<file path="src/rtl/spi_flash_ce.sv">
// Single-shot SPI flash chip-erase sequencer: WREN (0x06), a cs_n gap, then CE (0xC7), SPI mode 0.
// Optional registered busy output is enabled by defining SPI_CE_BUSY_EN.
module spi_flash_ce #(
  parameter int unsigned CLK_DIV  = 4,
  parameter int unsigned GAP_CYC  = 8,
  parameter logic [7:0]  WREN_CMD = 8'h06,
  parameter logic [7:0]  CE_CMD   = 8'hC7
) (
  input  logic sclk,
  input  logic rst_n,
  input  logic key_in,
  output logic cs_n,
  output logic sck,
  output logic sdi
`ifdef SPI_CE_BUSY_EN
  ,
  output logic busy
`endif
);

  localparam int unsigned DIV_W = $clog2(CLK_DIV);
  localparam int unsigned GAP_W = $clog2(GAP_CYC + 1);
  localparam logic [DIV_W-1:0] DIV_LAST = DIV_W'(CLK_DIV - 1);
  localparam logic [DIV_W-1:0] DIV_HALF = DIV_W'(CLK_DIV / 2);
  localparam logic [DIV_W-1:0] DIV_ONE  = DIV_W'(1);
  localparam logic [GAP_W-1:0] GAP_LAST = GAP_W'(GAP_CYC - 1);
  localparam logic [GAP_W-1:0] GAP_ONE  = GAP_W'(1);

  typedef enum logic [1:0] {S_IDLE, S_WREN, S_GAP, S_CE} state_t;
  typedef enum logic [1:0] {P_SETUP, P_SHIFT, P_HOLD} phase_t;

  state_t           r_state, w_state_nxt;
  phase_t           r_phase, w_phase_nxt;
  logic [DIV_W-1:0] r_div, w_div_nxt;
  logic [2:0]       r_bit, w_bit_nxt;
  logic [GAP_W-1:0] r_gap, w_gap_nxt;
  logic             r_cs_n, r_sck, r_sdi;
  logic             w_cs_n_nxt, w_sck_nxt, w_sdi_nxt, w_framing;
  logic [7:0]       w_cmd;

  // Next-state sequencing: divider wraps drive setup -> 8 shift bits -> hold within a frame.
  always_comb begin
    w_state_nxt = r_state;
    w_phase_nxt = r_phase;
    w_div_nxt   = r_div;
    w_bit_nxt   = r_bit;
    w_gap_nxt   = r_gap;
    case (r_state)
      S_IDLE: begin
        if (key_in) begin
          w_state_nxt = S_WREN;
          w_phase_nxt = P_SETUP;
          w_div_nxt   = '0;
          w_bit_nxt   = 3'd0;
        end else begin
          w_state_nxt = S_IDLE;
        end
      end
      S_GAP: begin
        if (r_gap == GAP_LAST) begin
          w_state_nxt = S_CE;
          w_phase_nxt = P_SETUP;
          w_div_nxt   = '0;
          w_bit_nxt   = 3'd0;
        end else begin
          w_gap_nxt = r_gap + GAP_ONE;
        end
      end
      S_WREN, S_CE: begin
        if (r_div == DIV_LAST) begin
          w_div_nxt = '0;
          case (r_phase)
            P_SETUP: begin
              w_phase_nxt = P_SHIFT;
              w_bit_nxt   = 3'd0;
            end
            P_SHIFT: begin
              if (r_bit == 3'd7) begin
                w_phase_nxt = P_HOLD;
              end else begin
                w_bit_nxt = r_bit + 3'd1;
              end
            end
            P_HOLD: begin
              w_phase_nxt = P_SETUP;
              w_gap_nxt   = '0;
              if (r_state == S_WREN) begin
                w_state_nxt = S_GAP;
              end else begin
                w_state_nxt = S_IDLE;
              end
            end
            default: w_state_nxt = S_IDLE;
          endcase
        end else begin
          w_div_nxt = r_div + DIV_ONE;
        end
      end
      default: w_state_nxt = S_IDLE;
    endcase
  end

  // Pin values are decoded from the next state so the registered pins line up with it.
  always_comb begin
    w_framing  = (w_state_nxt == S_WREN) || (w_state_nxt == S_CE);
    w_cmd      = (w_state_nxt == S_CE) ? CE_CMD : WREN_CMD;
    w_cs_n_nxt = !w_framing;
    w_sck_nxt  = 1'b0;
    w_sdi_nxt  = 1'b0;
    if (w_framing && (w_phase_nxt == P_SHIFT)) begin
      w_sck_nxt = (w_div_nxt >= DIV_HALF);
      w_sdi_nxt = w_cmd[3'd7 - w_bit_nxt];
    end else if (w_framing && (w_phase_nxt == P_HOLD)) begin
      w_sdi_nxt = w_cmd[0];
    end else begin
      w_sdi_nxt = 1'b0;
    end
  end

  // State, counters and registered pins.
  always_ff @(posedge sclk or negedge rst_n) begin
    if (!rst_n) begin
      r_state <= S_IDLE;
      r_phase <= P_SETUP;
      r_div   <= '0;
      r_bit   <= 3'd0;
      r_gap   <= '0;
      r_cs_n  <= 1'b1;
      r_sck   <= 1'b0;
      r_sdi   <= 1'b0;
    end else begin
      r_state <= w_state_nxt;
      r_phase <= w_phase_nxt;
      r_div   <= w_div_nxt;
      r_bit   <= w_bit_nxt;
      r_gap   <= w_gap_nxt;
      r_cs_n  <= w_cs_n_nxt;
      r_sck   <= w_sck_nxt;
      r_sdi   <= w_sdi_nxt;
    end
  end

  assign cs_n = r_cs_n;
  assign sck  = r_sck;
  assign sdi  = r_sdi;

`ifdef SPI_CE_BUSY_EN
  logic r_busy;

  // Busy covers the whole sequence, falling with the final cs_n rise.
  always_ff @(posedge sclk or negedge rst_n) begin
    if (!rst_n) begin
      r_busy <= 1'b0;
    end else begin
      r_busy <= (w_state_nxt != S_IDLE);
    end
  end

  assign busy = r_busy;
`endif

endmodule

</file>
<file path="config.mk">
export PLATFORM = asap7
export DESIGN_NAME = spi_flash_ce
export DESIGN_NICKNAME = d
export VERILOG_FILES = /design/src/rtl/spi_flash_ce.sv
export SDC_FILE = /design/constraint.sdc
export NUM_CORES = 1
export LEC_CHECK = 0
export ABC_AREA = 1
export BUFFER_PORTS_ARGS = -buffer_cell BUFx2_ASAP7_75t_R
export CAP_MARGIN = 10
export CORE_AREA = 1 1 8 8.2
export CORNER = BC
export CTS_BUF_LIST = BUFx8_ASAP7_75t_R BUFx16f_ASAP7_75t_R
export DETAILED_ROUTE_END_ITERATION = 10
export DIE_AREA = 0 0 9 9.2
export GPL_TIMING_DRIVEN = 1
export PLACE_DENSITY = 0.59
export RECOVER_POWER = 100
export SLEW_MARGIN = 15
export SYNTH_ARGS = -nofsm -noshare
export SYNTH_HDL_FRONTEND = slang
export SYNTH_SLANG_ARGS = --single-unit
</file>
<file path="constraint.sdc">
# times in ps, capacitances in fF
create_clock -name sclk -period 280 [get_ports sclk]
set_input_delay 56 -clock sclk [delete_from_list [all_inputs] [get_ports sclk]]
set_output_delay 56 -clock sclk [all_outputs]
set_load 0.5 [all_outputs]
</file>
==> results of run 1 <==
sequential cells by signal (all words and copies together), names as in the netlist:
signal   flops
r_gap        4
cs_n         1
sck          1
r_div        2
r_bit        3
r_state      2
sdi          1
r_phase      2
path summary, 6_finish.rpt:
kind	startpoint	end	cells after the start
setup / recovery	r_state[0]$_DFF_PN0_	sck$_DFF_PN0_	7
hold / removal	rst_n	r_div[0]$_DFF_PN0_	1
setup reg to reg	r_state[0]$_DFF_PN0_	sck$_DFF_PN0_	7
hold reg to reg	r_gap[0]$_DFFE_PN0P_	r_gap[0]$_DFFE_PN0P_	1
max in group asynchronous	rst_n	cs_n$_DFF_PN1_	1
min in group sclk	r_gap[0]$_DFFE_PN0P_	r_gap[0]$_DFFE_PN0P_	1
stage by stage:
step / cells / total power [W] / area, µm²
2_1_floorplan: 145 / 0.0003655 / 17.09
4_1_cts: 202 / 0.0004770 / 19.27
5_1_grt: 202 / 0.0004895 / 19.20
3_3_place_gp: 198 / 0.0003827 / 18.57
6_report: 202 / 0.0004716 / 19.20
3_5_place_dp: 198 / 0.0003829 / 18.57
layer usage:
metal,vias up,share of wire,track usage
M1,425,-,-
M3,35,0.46,0.07482
M4,5,0.056,0.008163
M5,0,0.024,0.01524
M2,542,0.45,0.1062
M7,-,0,0
M6,0,0,0
kinds of logic (layout without fill, tap and decap cells):
kind of cell,count (synthesis),in the layout,share of synthesized area
other,1,16,0.002662
AND/OR/NAND/NOR,47,47,0.2919
buffers and inverters,32,37,0.1047
flip-flops,16,16,0.3691
AO/OA/AOI/OAI,34,34,0.2316
layout make-up:
type / count / area, µm²
fillers: 267 / 29.70
multi-input cells: 81 / 8.588
flip-flops and latches: 16 / 6.065
well taps: 52 / 1.516
inverters: 28 / 1.268
clock buffers: 4 / 0.6998
tie cells: 16 / 0.6998
repair buffers: 5 / 0.3645
placed cells by master, fill, tap and decap left out:
master	netlist	final
INVx3_ASAP7_75t_R	1	1
NOR2x1_ASAP7_75t_R	16	16
INVx1_ASAP7_75t_R	25	26
BUFx8_ASAP7_75t_R	0	4
NOR2x2_ASAP7_75t_R	2	2
AO22x1_ASAP7_75t_R	1	1
DFFASRHQNx1_ASAP7_75t_R	16	16
OA21x2_ASAP7_75t_R	4	4
NOR3x1_ASAP7_75t_R	3	3
NAND2x2_ASAP7_75t_R	2	2
NAND2x1_ASAP7_75t_R	12	12
AOI211x1_ASAP7_75t_R	1	1
BUFx2_ASAP7_75t_R	1	5
AND3x1_ASAP7_75t_R	2	3
NAND3x1_ASAP7_75t_R	3	3
TIEHIx1_ASAP7_75t_R	1	16
AOI21x1_ASAP7_75t_R	14	14
OAI21x1_ASAP7_75t_R	8	8
AO21x1_ASAP7_75t_R	6	6
AND2x2_ASAP7_75t_R	6	6
INVx2_ASAP7_75t_R	1	1
where the power goes:
group	switching, W	leakage, nW	internal, W	total (W)
sequential	0.0000442	1.76	0.000113	0.000157
clock	0.0000293	0.609	0.0000644	0.0000937
combinational	0.000136	6.37	0.0000850	0.000221
total	0.000209	8.74	0.000262	0.000472
critical path: stages (launching register included):
cell and delay, ps:
DFFASRHQNx1_ASAP7_75t_R 64, INVx1_ASAP7_75t_R 44, NOR2x2_ASAP7_75t_R 18, OAI21x1_ASAP7_75t_R 19
NAND2x2_ASAP7_75t_R 13, AO21x1_ASAP7_75t_R 21, AOI21x1_ASAP7_75t_R 18, AND3x1_ASAP7_75t_R 22
==> summary.md, run 1 <==
| Metric | Value |
|---|---|
| Final critical-path share of the clock period | 0.8351 |
| Final slew viol count | 0 |
| Routed M2 length | 112 µm |
| Post-synthesis async set-or-reset flop share | 1.000 |
| Reg2Reg Setup Slack | 46 ps |
| CTS Hold Bufs | 0 |
| Util after Layout | 0.3927 |
| Clock tree from TritonCTS | done |
| Static leakage | 8.738 nW |
| Clock transition at path regs | 11 ps |
| TNS Setup | 0 ps |
| Total setup violations reported at the end of the flow | 0 |
| Pre-CTS WS | 68.62 ps |
| Final-report hold violation count | 0 |
| Least-Margin Pin Slew | 66.22 ps |
| Type of the most critical hold path | in -> async |
| Most used standard cell by instance count after synthesis | INVx1_ASAP7_75t_R |
| Post-synth top cells | 25 x INVx1_ASAP7_75t_R, 16 x DFFASRHQNx1_ASAP7_75t_R, 16 x NOR2x1_ASAP7_75t_R |
| Synthesis-to-finish area growth | 16.86% |
| Required time of the critical path | 300 ps |
| Clock latency reported for the late side of the worst-skew pair | 33 ps |
| Area fraction of the dominant cell type after synthesis | 0.3691 |
| Peak VDD IR | 4268 µV |
| Power Dens Cells | 24560 mW/mm² |
| TritonCTS Sinks | 16 |
| Via count of the first global-routing pass | 985 |
| Grt total ovfl | 0 |
| Clk Tree Root Cell | BUFx8_ASAP7_75t_R |
| Final hold slack | 28.57 ps |
| Critical path peak fanout | 8 |
| Biggest area consumer among synthesized cells | DFFASRHQNx1_ASAP7_75t_R |
| DRC marker count from the first detailed-route iteration | 35 |
| Number of cells upsized or downsized after cts | 0 |
| Number of top-level pins | 6 |
| Hpwl dp | 209.9 µm |
| Number of setup buffers added after CTS | 0 |
| Startpoint types | flop |
| Die height | 9.200 µm |
| Critical Path AT | 254 ps |
| Normalized max-slew margin | 0.7931 |
| Wire length on M4 | 14 µm |
| Via count | 1007 |
| Post-synthesis instance total | 130 |
| Fmax | 4.277 GHz |
| Setup clock skew after layout | 1.142 ps |
| Share of cells above drive strength 1 | 0.1667 |
| Die Outline Area | 82.80 µm² |
| Antenna viol nets, final | 0 |
| Critical path endpoint category | flop |
| Result of the run | finished, final reports clean |
| Synth warn | 1 |
| Routed WL | 250 µm |
| Std-Cell Core Area | 48.90 µm² |
| H-tree level count | 1 |
| Maximum number of pins on one net before global-route repair | 17 |
| Synth Register Bits | 16 |
| Row cnt | 26 |
| Count of maximum capacitance violations | 0 |
| Total clock buffers created by CTS | 3 |
| Overall track demand over capacity in global routing | 0.04167 |
| DR pass1 iterations | 2 |
| Floorplan die width | 9 µm |
| Fraction of the yosys area taken by sequential cells | 0.3691 |
| Setup repair after global routing missed its margin | no |
| Worst Setup Slack, final | 46.17 ps |
| Final nets | 154 |
| Period minus WS final | 233.8 ps |
| Most instantiated flip-flop cell in the synthesis netlist | DFFASRHQNx1_ASAP7_75t_R |
| Count of input and output buffers | 5 |
| Total M3 wirelength after detailed routing | 116 µm |
| Antenna cells | 0 |
| Longest Clk Path Bufs | 2 |
| Detail-routed net length per standard cell | 1.238 µm |
| Post-synthesis average cell area | 0.1264 µm² |
| First-pass GRT wire length | 444 µm |
| Starting Density | 0.3360 |
| Top cells by area, synth | DFFASRHQNx1_ASAP7_75t_R 37%, AOI21x1_ASAP7_75t_R 9.9%, NOR2x1_ASAP7_75t_R 8.5% |
| Number of remaining DRC errors | 0 |
| Routability-driven placement congestion ratio | 0.5062 |
| Number of vias per cell after detailed routing | 4.985 |
| Synth unique cells | 24 |
| Critical path class | reg -> reg |
| Area of the mapped netlist | 16.43 µm² |
Power figures use the tool's default switching activity.
==> run 2: changes to the inputs <==
- ABC_AREA: 1 -> 0
- CORE_AREA: 1 1 8 8.2 -> 1 1 7.4 7.6
- DIE_AREA: 0 0 9 9.2 -> 0 0 8.4 8.6
- PLACE_DENSITY: 0.59 -> 0.6
- clock period: 280 -> 215 ps (I/O delays scaled with it)
==> run 2 against run 1 <==
  * Combinational power grew 54%
  * Worst hold slack lost 12 ps
  * Synthesized cell count shrank 23%
  * Sequential power grew 30%
  * Synthesized area shrank 17%
  * Flip-flop and latch count is the same
  * Critical path type unchanged
  * Largest cell class is now flip-flops and latches
  * Highest routed layer unchanged
==> summary.md, run 2 <==
| Metric | Value |
|---|---|
| Worst r2r path cells | 7 |
| Count of fill cells added during filler insertion | 212 |
| Leading cell types in the layout, fill and taps excluded | 19 x INVx1_ASAP7_75t_R, 16 x DFFASRHQNx1_ASAP7_75t_R, 16 x TIEHIx1_ASAP7_75t_R |
| Post-synthesis average cell area | 0.1366 µm² |
| Top cells by area, synth | DFFASRHQNx1_ASAP7_75t_R 44%, INVx1_ASAP7_75t_R 6.1%, AO21x1_ASAP7_75t_R 5.8% |
| Share of cells above drive strength 1 | 0.2656 |
| Clock latency reported for the late side of the worst-skew pair | 33 ps |
| Longest Clk Path Bufs | 2 |
| Clock tree from TritonCTS | done |
| Most frequent standard cell in the layout excluding fill and tap cells | INVx1_ASAP7_75t_R |
| Startpoint types | flop |
| Final-report hold violation count | 0 |
| CTS Hold Bufs | 0 |
| Count of input and output buffers | 5 |
| Post-synthesis instance total | 100 |
| Sequential cell area | 6.065 µm² |
| Multi-input gate area in the final layout | 6.022 µm² |
| Peak VDD IR | 5298 µV |
| M3 GRT Util | 0.08729 |
| Top Registers | r_gap: 4 flops, r_bit: 3 flops |
| Power Dens Cells | 38090 mW/mm² |
| Fraction of the yosys area taken by sequential cells | 0.4440 |
| Post-synthesis async set-or-reset flop share | 1.000 |
| Final critical-path share of the clock period | 0.9854 |
| Static leakage | 8.312 nW |
| Hpwl dp | 177.8 µm |
| Count of maximum capacitance violations | 0 |
| Number of vias per cell after detailed routing | 5.528 |
| Critical path endpoint category | flop |
| Maximum number of pins on one net before global-route repair | 17 |
| Biggest area consumer among synthesized cells | DFFASRHQNx1_ASAP7_75t_R |
| Synth Register Bits | 16 |
| First-pass GRT wire length | 389 µm |
| Via count | 973 |
| Overall track demand over capacity in global routing | 0.04271 |
| DRC marker count from the first detailed-route iteration | 54 |
| TNS Setup | 0 ps |
| Grt total ovfl | 0 |
| Floorplan die width | 8.400 µm |
| Number of cells upsized or downsized after cts | 0 |
| Detail-routed net length per standard cell | 1.335 µm |
| Routed WL | 235 µm |
| TritonCTS Sinks | 16 |
| Clock transition at path regs | 10 ps |
| Period minus WS final | 211.9 ps |
| Type of the most critical hold path | in -> async |
| Area of the mapped netlist | 13.66 µm² |
| Number of top-level pins | 6 |
| Total setup violations reported at the end of the flow | 0 |
| DR pass1 iterations | 2 |
| Antenna viol nets, final | 0 |
| Global routing's busiest layer | M2 |
| M4 Resource Use GR | 0.01716 |
| Final slew viol count | 0 |
| Most instantiated flip-flop cell in the synthesis netlist | DFFASRHQNx1_ASAP7_75t_R |
| Synth unique cells | 30 |
| Via count of the first global-routing pass | 910 |
| Required time of the critical path | 234 ps |
| Starting Density | 0.3308 |
| Post-synth top cells | 19 x INVx1_ASAP7_75t_R, 16 x DFFASRHQNx1_ASAP7_75t_R, 9 x AO21x1_ASAP7_75t_R |
| Routability-driven placement congestion ratio | 0.4806 |
| Fmax | 4.720 GHz |
| Least-Margin Pin Slew | 53.41 ps |
| Critical path class | reg -> reg |
| Number of flip-flops under the largest register name | 4 |
| H-tree level count | 1 |
| Die height | 8.600 µm |
| Row cnt | 24 |
| Synthesis-to-finish area growth | 23.70% |
| Critical path peak fanout | 4 |
| Final nets | 133 |
| Std-Cell Core Area | 41.29 µm² |
| Slowest Stage Delay on Critical Path | 46 ps |
| M2 demand-to-capacity share in global routing | 0.08745 |
| Critical Path AT | 231 ps |
| Synth warn | 1 |
| Area fraction of the dominant cell type after synthesis | 0.4440 |
| Most used standard cell by instance count after synthesis | INVx1_ASAP7_75t_R |
| Die Outline Area | 72.24 µm² |
| Clk Tree Root Cell | BUFx8_ASAP7_75t_R |
| Final hold slack | 16.12 ps |
| Result of the run | finished, final reports clean |
| Total clock buffers created by CTS | 3 |
| Largest register by flop count | r_gap |
| Util after Layout | 0.4093 |
| Antenna cells | 0 |
| Highest-delay cell along the critical path | DFFASRHQNx1_ASAP7_75t_R |
| Cell chain of the critical path | OR2x2 > OR3x2 > OR3x4 > AND4x2 > NOR2x1 > OA211x2 > AO32x1 |
| Setup clock skew after layout | 1.205 ps |
| Normalized max-slew margin | 0.8331 |
| Number of remaining DRC errors | 0 |
## run 2: changes by cell type after synthesis, sizes merged, moves of 2 or more
cell   delta
OAI21     -4
BUF       +2
AND4      +3
AOI21    -13
NAND3     -3
INV       -9
NOR2     -15
NAND2     -9
NOR3      -3
OR3       +3
AO21      +3
AND3      +2
OR4       +7
AND2      -3
## run 2: layout make-up
| cell class | instances | area share |
|---|---|---|
| inverters | 19 | 0.04918 |
| multi-input cells | 58 | 0.3563 |
| repair buffers | 16 | 0.08024 |
| well taps | 48 | 0.08283 |
| clock buffers | 3 | 0.03106 |
| flip-flops and latches | 16 | 0.3589 |
| tie cells | 16 | 0.04142 |
## run 2: power by group
part / total, W / internal, W / switching (W)
logic: 0.000341 / 0.000175 / 0.000166
clock network: 0.0000984 / 0.0000632 / 0.0000352
registers: 0.000204 / 0.000157 / 0.0000474
## run 2: path summary, 6_finish.rpt
kind	endpoint	from	slack, ps
max in group asynchronous	cs_n$_DFF_PN1_	rst_n	172
max	sdi$_DFF_PN0_	r_gap[1]$_DFFE_PN0P_	3
min reg2reg	r_gap[3]$_DFFE_PN0P_	r_gap[3]$_DFFE_PN0P_	45
max reg2reg	sdi$_DFF_PN0_	r_gap[1]$_DFFE_PN0P_	3
min in group sclk	r_bit[0]$_DFF_PN0_	key_in	44
min	r_state[1]$_DFF_PN0_	rst_n	16
## run 2: worst max-delay path, delay by kind of cell (launching register included)
kind	cells	cell delay (ps)
AND/OR/NAND/NOR	5	113
AO/OA/AOI/OAI	2	37
flip-flops	1	46
## run 2: repair_timing
action / in CTS / in global routing
pin swaps: 0 / 3
setup endpoints to repair: 1 / 1
setup buffers: 2 / 1
gates cloned: 0 / 0
endpoints found under the hold margin: 0 / 0
## run 2: per-stage QoR
| step | cells | power [W] | setup WS [ps] | area (µm²) |
|---|---|---|---|---|
| final | 176 | 0.0006437 | 3.129 | 16.90 |
| after global routing | 176 | 0.0006664 | -0.3231 | 16.90 |
| after CTS | 175 | 0.0006488 | 2.936 | 16.84 |
| after detailed placement | 170 | 0.0005379 | -0.4276 | 16.14 |
| after global placement | 170 | 0.0005335 | 3.844 | 16.14 |
| after floorplan | 115 | 0.0005039 | 2.256 | 14.32 |
## run 2: logic make-up (layout without fill, tap and decap cells)
group,after synthesis,in the layout,synth area share
flops,16,16,0.4440
xor+xnor,1,1,0.01174
other cells,1,16,0.003202
buf+inv,25,38,0.1121
simple gates,31,31,0.2177
compound gates,26,26,0.2113
## run 2: layer usage
layer | part of all wire | wire (µm)
M4 | 0.081 | 19
M2 | 0.35 | 82
M5 | 0.017 | 4
M7 | 0 | 0
M3 | 0.54 | 128
M6 | 0 | 0
==> run 3: changes to the inputs <==
- PLACE_DENSITY: 0.6 -> not set
- PLACE_DENSITY_LB_ADDON: not set -> 0.3
==> run 3 against run 2 <==
  * Wire length decreased by 0.43%
  * Cell count is the same
  * Flip-flop and latch count stayed put
  * Utilization increased by 0.11 points
==> summary.md, run 3 (same netlist as run 2, synthesis figures left out) <==
| Metric | Value |
|---|---|
| Cell chain of the critical path | OR2x2 > OR3x1 > OR3x4 > AND4x2 > NOR2x1 > OA211x2 > AO32x1 |
| Share of cells above drive strength 1 | 0.2578 |
| Routability-driven placement congestion ratio | 0.4793 |
| Total clock buffers created by CTS | 3 |
| Critical path endpoint category | flop |
| Number of cells upsized or downsized after cts | 0 |
| Global routing's busiest layer | M2 |
| Worst setup path startpoint | r_gap[1]$_DFFE_PN0P_ |
| Sequential cell area | 6.065 µm² |
| Count of buffer and inverter cells on the critical path | 0 |
| Clock latency reported for the late side of the worst-skew pair | 33 ps |
| Number of remaining DRC errors | 0 |
| Static leakage | 8.254 nW |
| Row cnt | 24 |
| Peak VDD IR | 4920 µV |
| Count of maximum capacitance violations | 0 |
| Least-Margin Pin Slew | 59.41 ps |
| Reg2Reg Setup Slack | 6 ps |
| Fmax | 4.779 GHz |
| Type of the most critical hold path | in -> async |
| M4 Resource Use GR | 0.01420 |
| Number of setup buffers added after CTS | 0 |
| Critical Path AT | 229 ps |
| Antenna cells | 0 |
| Reg-to-reg critical path endpoint | sdi$_DFF_PN0_ |
| M3 GRT Util | 0.08902 |
| Via count of the first global-routing pass | 938 |
| Final nets | 132 |
| Final-report hold violation count | 0 |
| Std-Cell Core Area | 41.29 µm² |
| Multi-input gate area in the final layout | 6.007 µm² |
| Starting Density | 0.3308 |
| Power Dens Cells | 39260 mW/mm² |
| Total setup violations reported at the end of the flow | 0 |
| Most frequent standard cell in the layout excluding fill and tap cells | INVx1_ASAP7_75t_R |
| Final critical-path share of the clock period | 0.9733 |
| TritonCTS Sinks | 16 |
| Synthesis-to-finish area growth | 24.02% |
| Setup clock skew after layout | 1.133 ps |
| Largest register by flop count | r_gap |
| Result of the run | finished, final reports clean |
| Count of fill cells added during filler insertion | 209 |
| Die height | 8.600 µm |
| Highest-delay cell along the critical path | DFFASRHQNx1_ASAP7_75t_R |
| DRC marker count from the first detailed-route iteration | 47 |
| Number of flip-flops under the largest register name | 4 |
| Placed cell count | 171 |
| CTS Hold Bufs | 0 |
| Clock tree from TritonCTS | done |
| Grt total ovfl | 0 |
| Period minus WS final | 209.3 ps |
| Worst Setup Slack, final | 5.741 ps |
| Floorplan die width | 8.400 µm |
| Post-route total power | 0.0006651 W |
| Critical path peak fanout | 4 |
| Routed WL | 234 µm |
| Normalized max-slew margin | 0.8144 |
| Number of top-level pins | 6 |
| Slowest Stage Delay on Critical Path | 45 ps |
| Top Registers | r_gap: 4 flops, r_bit: 3 flops |
| Startpoint types | flop |
| Clock transition at path regs | 10 ps |
| Longest Clk Path Bufs | 2 |
| First-pass GRT wire length | 401 µm |
| Overall track demand over capacity in global routing | 0.04339 |
| Number of vias per cell after detailed routing | 5.483 |
| Leading cell types in the layout, fill and taps excluded | 19 x INVx1_ASAP7_75t_R, 16 x DFFASRHQNx1_ASAP7_75t_R, 16 x TIEHIx1_ASAP7_75t_R |
| H-tree level count | 1 |
| Worst r2r path cells | 7 |
| Die Outline Area | 72.24 µm² |
| TNS Setup | 0 ps |
| Non-filler cells in the finished layout | 176 |
| Antenna viol nets, final | 0 |
| Pre-CTS WS | 6.161 ps |
| Via count | 965 |
| Hpwl dp | 182.6 µm |
| M2 demand-to-capacity share in global routing | 0.09358 |
| Clk Tree Root Cell | BUFx8_ASAP7_75t_R |
| Setup repair after global routing missed its margin | no |
| Final slew viol count | 0 |
| Count of input and output buffers | 5 |
| Required time of the critical path | 235 ps |
| DR pass1 iterations | 2 |
| Critical path class | reg -> reg |
| Delay-heaviest family, CP | simple AND/OR/NAND/NOR gates |
| Maximum number of pins on one net before global-route repair | 17 |
| Detail-routed net length per standard cell | 1.330 µm |
| Final hold slack | 15.22 ps |
| Launch instance of the worst register-to-register path | r_gap[1]$_DFFE_PN0P_ |
[run 3: cell types whose count changed in the layout (fill, tap and decap cells not counted)]
cell	delta
BUFx2_ASAP7_75t_R	+2
BUFx8_ASAP7_75t_R	+1
OR3x1_ASAP7_75t_R	+1
OR3x2_ASAP7_75t_R	-1
BUFx3_ASAP7_75t_R	-3
[run 3: worst register-to-register path, stage delays in order, from the launching register on]
cell,delay [ps]
DFFASRHQNx1_ASAP7_75t_R,45
OR2x2_ASAP7_75t_R,22
OR3x1_ASAP7_75t_R,31
OR3x4_ASAP7_75t_R,36
AND4x2_ASAP7_75t_R,16
NOR2x1_ASAP7_75t_R,8
OA211x2_ASAP7_75t_R,20
AO32x1_ASAP7_75t_R,17
[run 3: stage by stage]
stage	util	area, µm²
after floorplan	-	14.32
after global placement	0.3930	16.23
after detailed placement	0.3930	16.23
after CTS	0.4100	16.93
after global routing	0.4103	16.94
final	0.4103	16.94
[run 3: final cells by class]
class | count | area share
clock buffers | 4 | 0.04131
inverters | 19 | 0.04905
multi-input cells | 58 | 0.3546
flip-flops and latches | 16 | 0.3580
well taps | 48 | 0.08262
tie cells | 16 | 0.04131
repair buffers | 15 | 0.07315
[run 3: worst max-delay path by stage]
stage / endpoint / slack [ps] / cells past startpoint
after floorplan: sdi$_DFF_PN0_ / 2 / 7
after global placement: sdi$_DFF_PN0_ / 9 / 7
after detailed placement: sdi$_DFF_PN0_ / 6 / 7
after CTS: sdi$_DFF_PN0_ / 5 / 7
after global routing: sdi$_DFF_PN0_ / 2 / 7
final: sdi$_DFF_PN0_ / 6 / 7
[run 3: where the power goes]
group	switching (W)	internal, W
combinational	0.000167	0.000173
sequential	0.0000472	0.000157
clock	0.0000372	0.0000838
total	0.000252	0.000413
[run 3: routing by layer]
layer,vias to the layer above,wire [µm]
M7,-,0
M6,0,0
M5,0,4
M4,8,18
M3,49,122
M2,528,89
M1,380,-
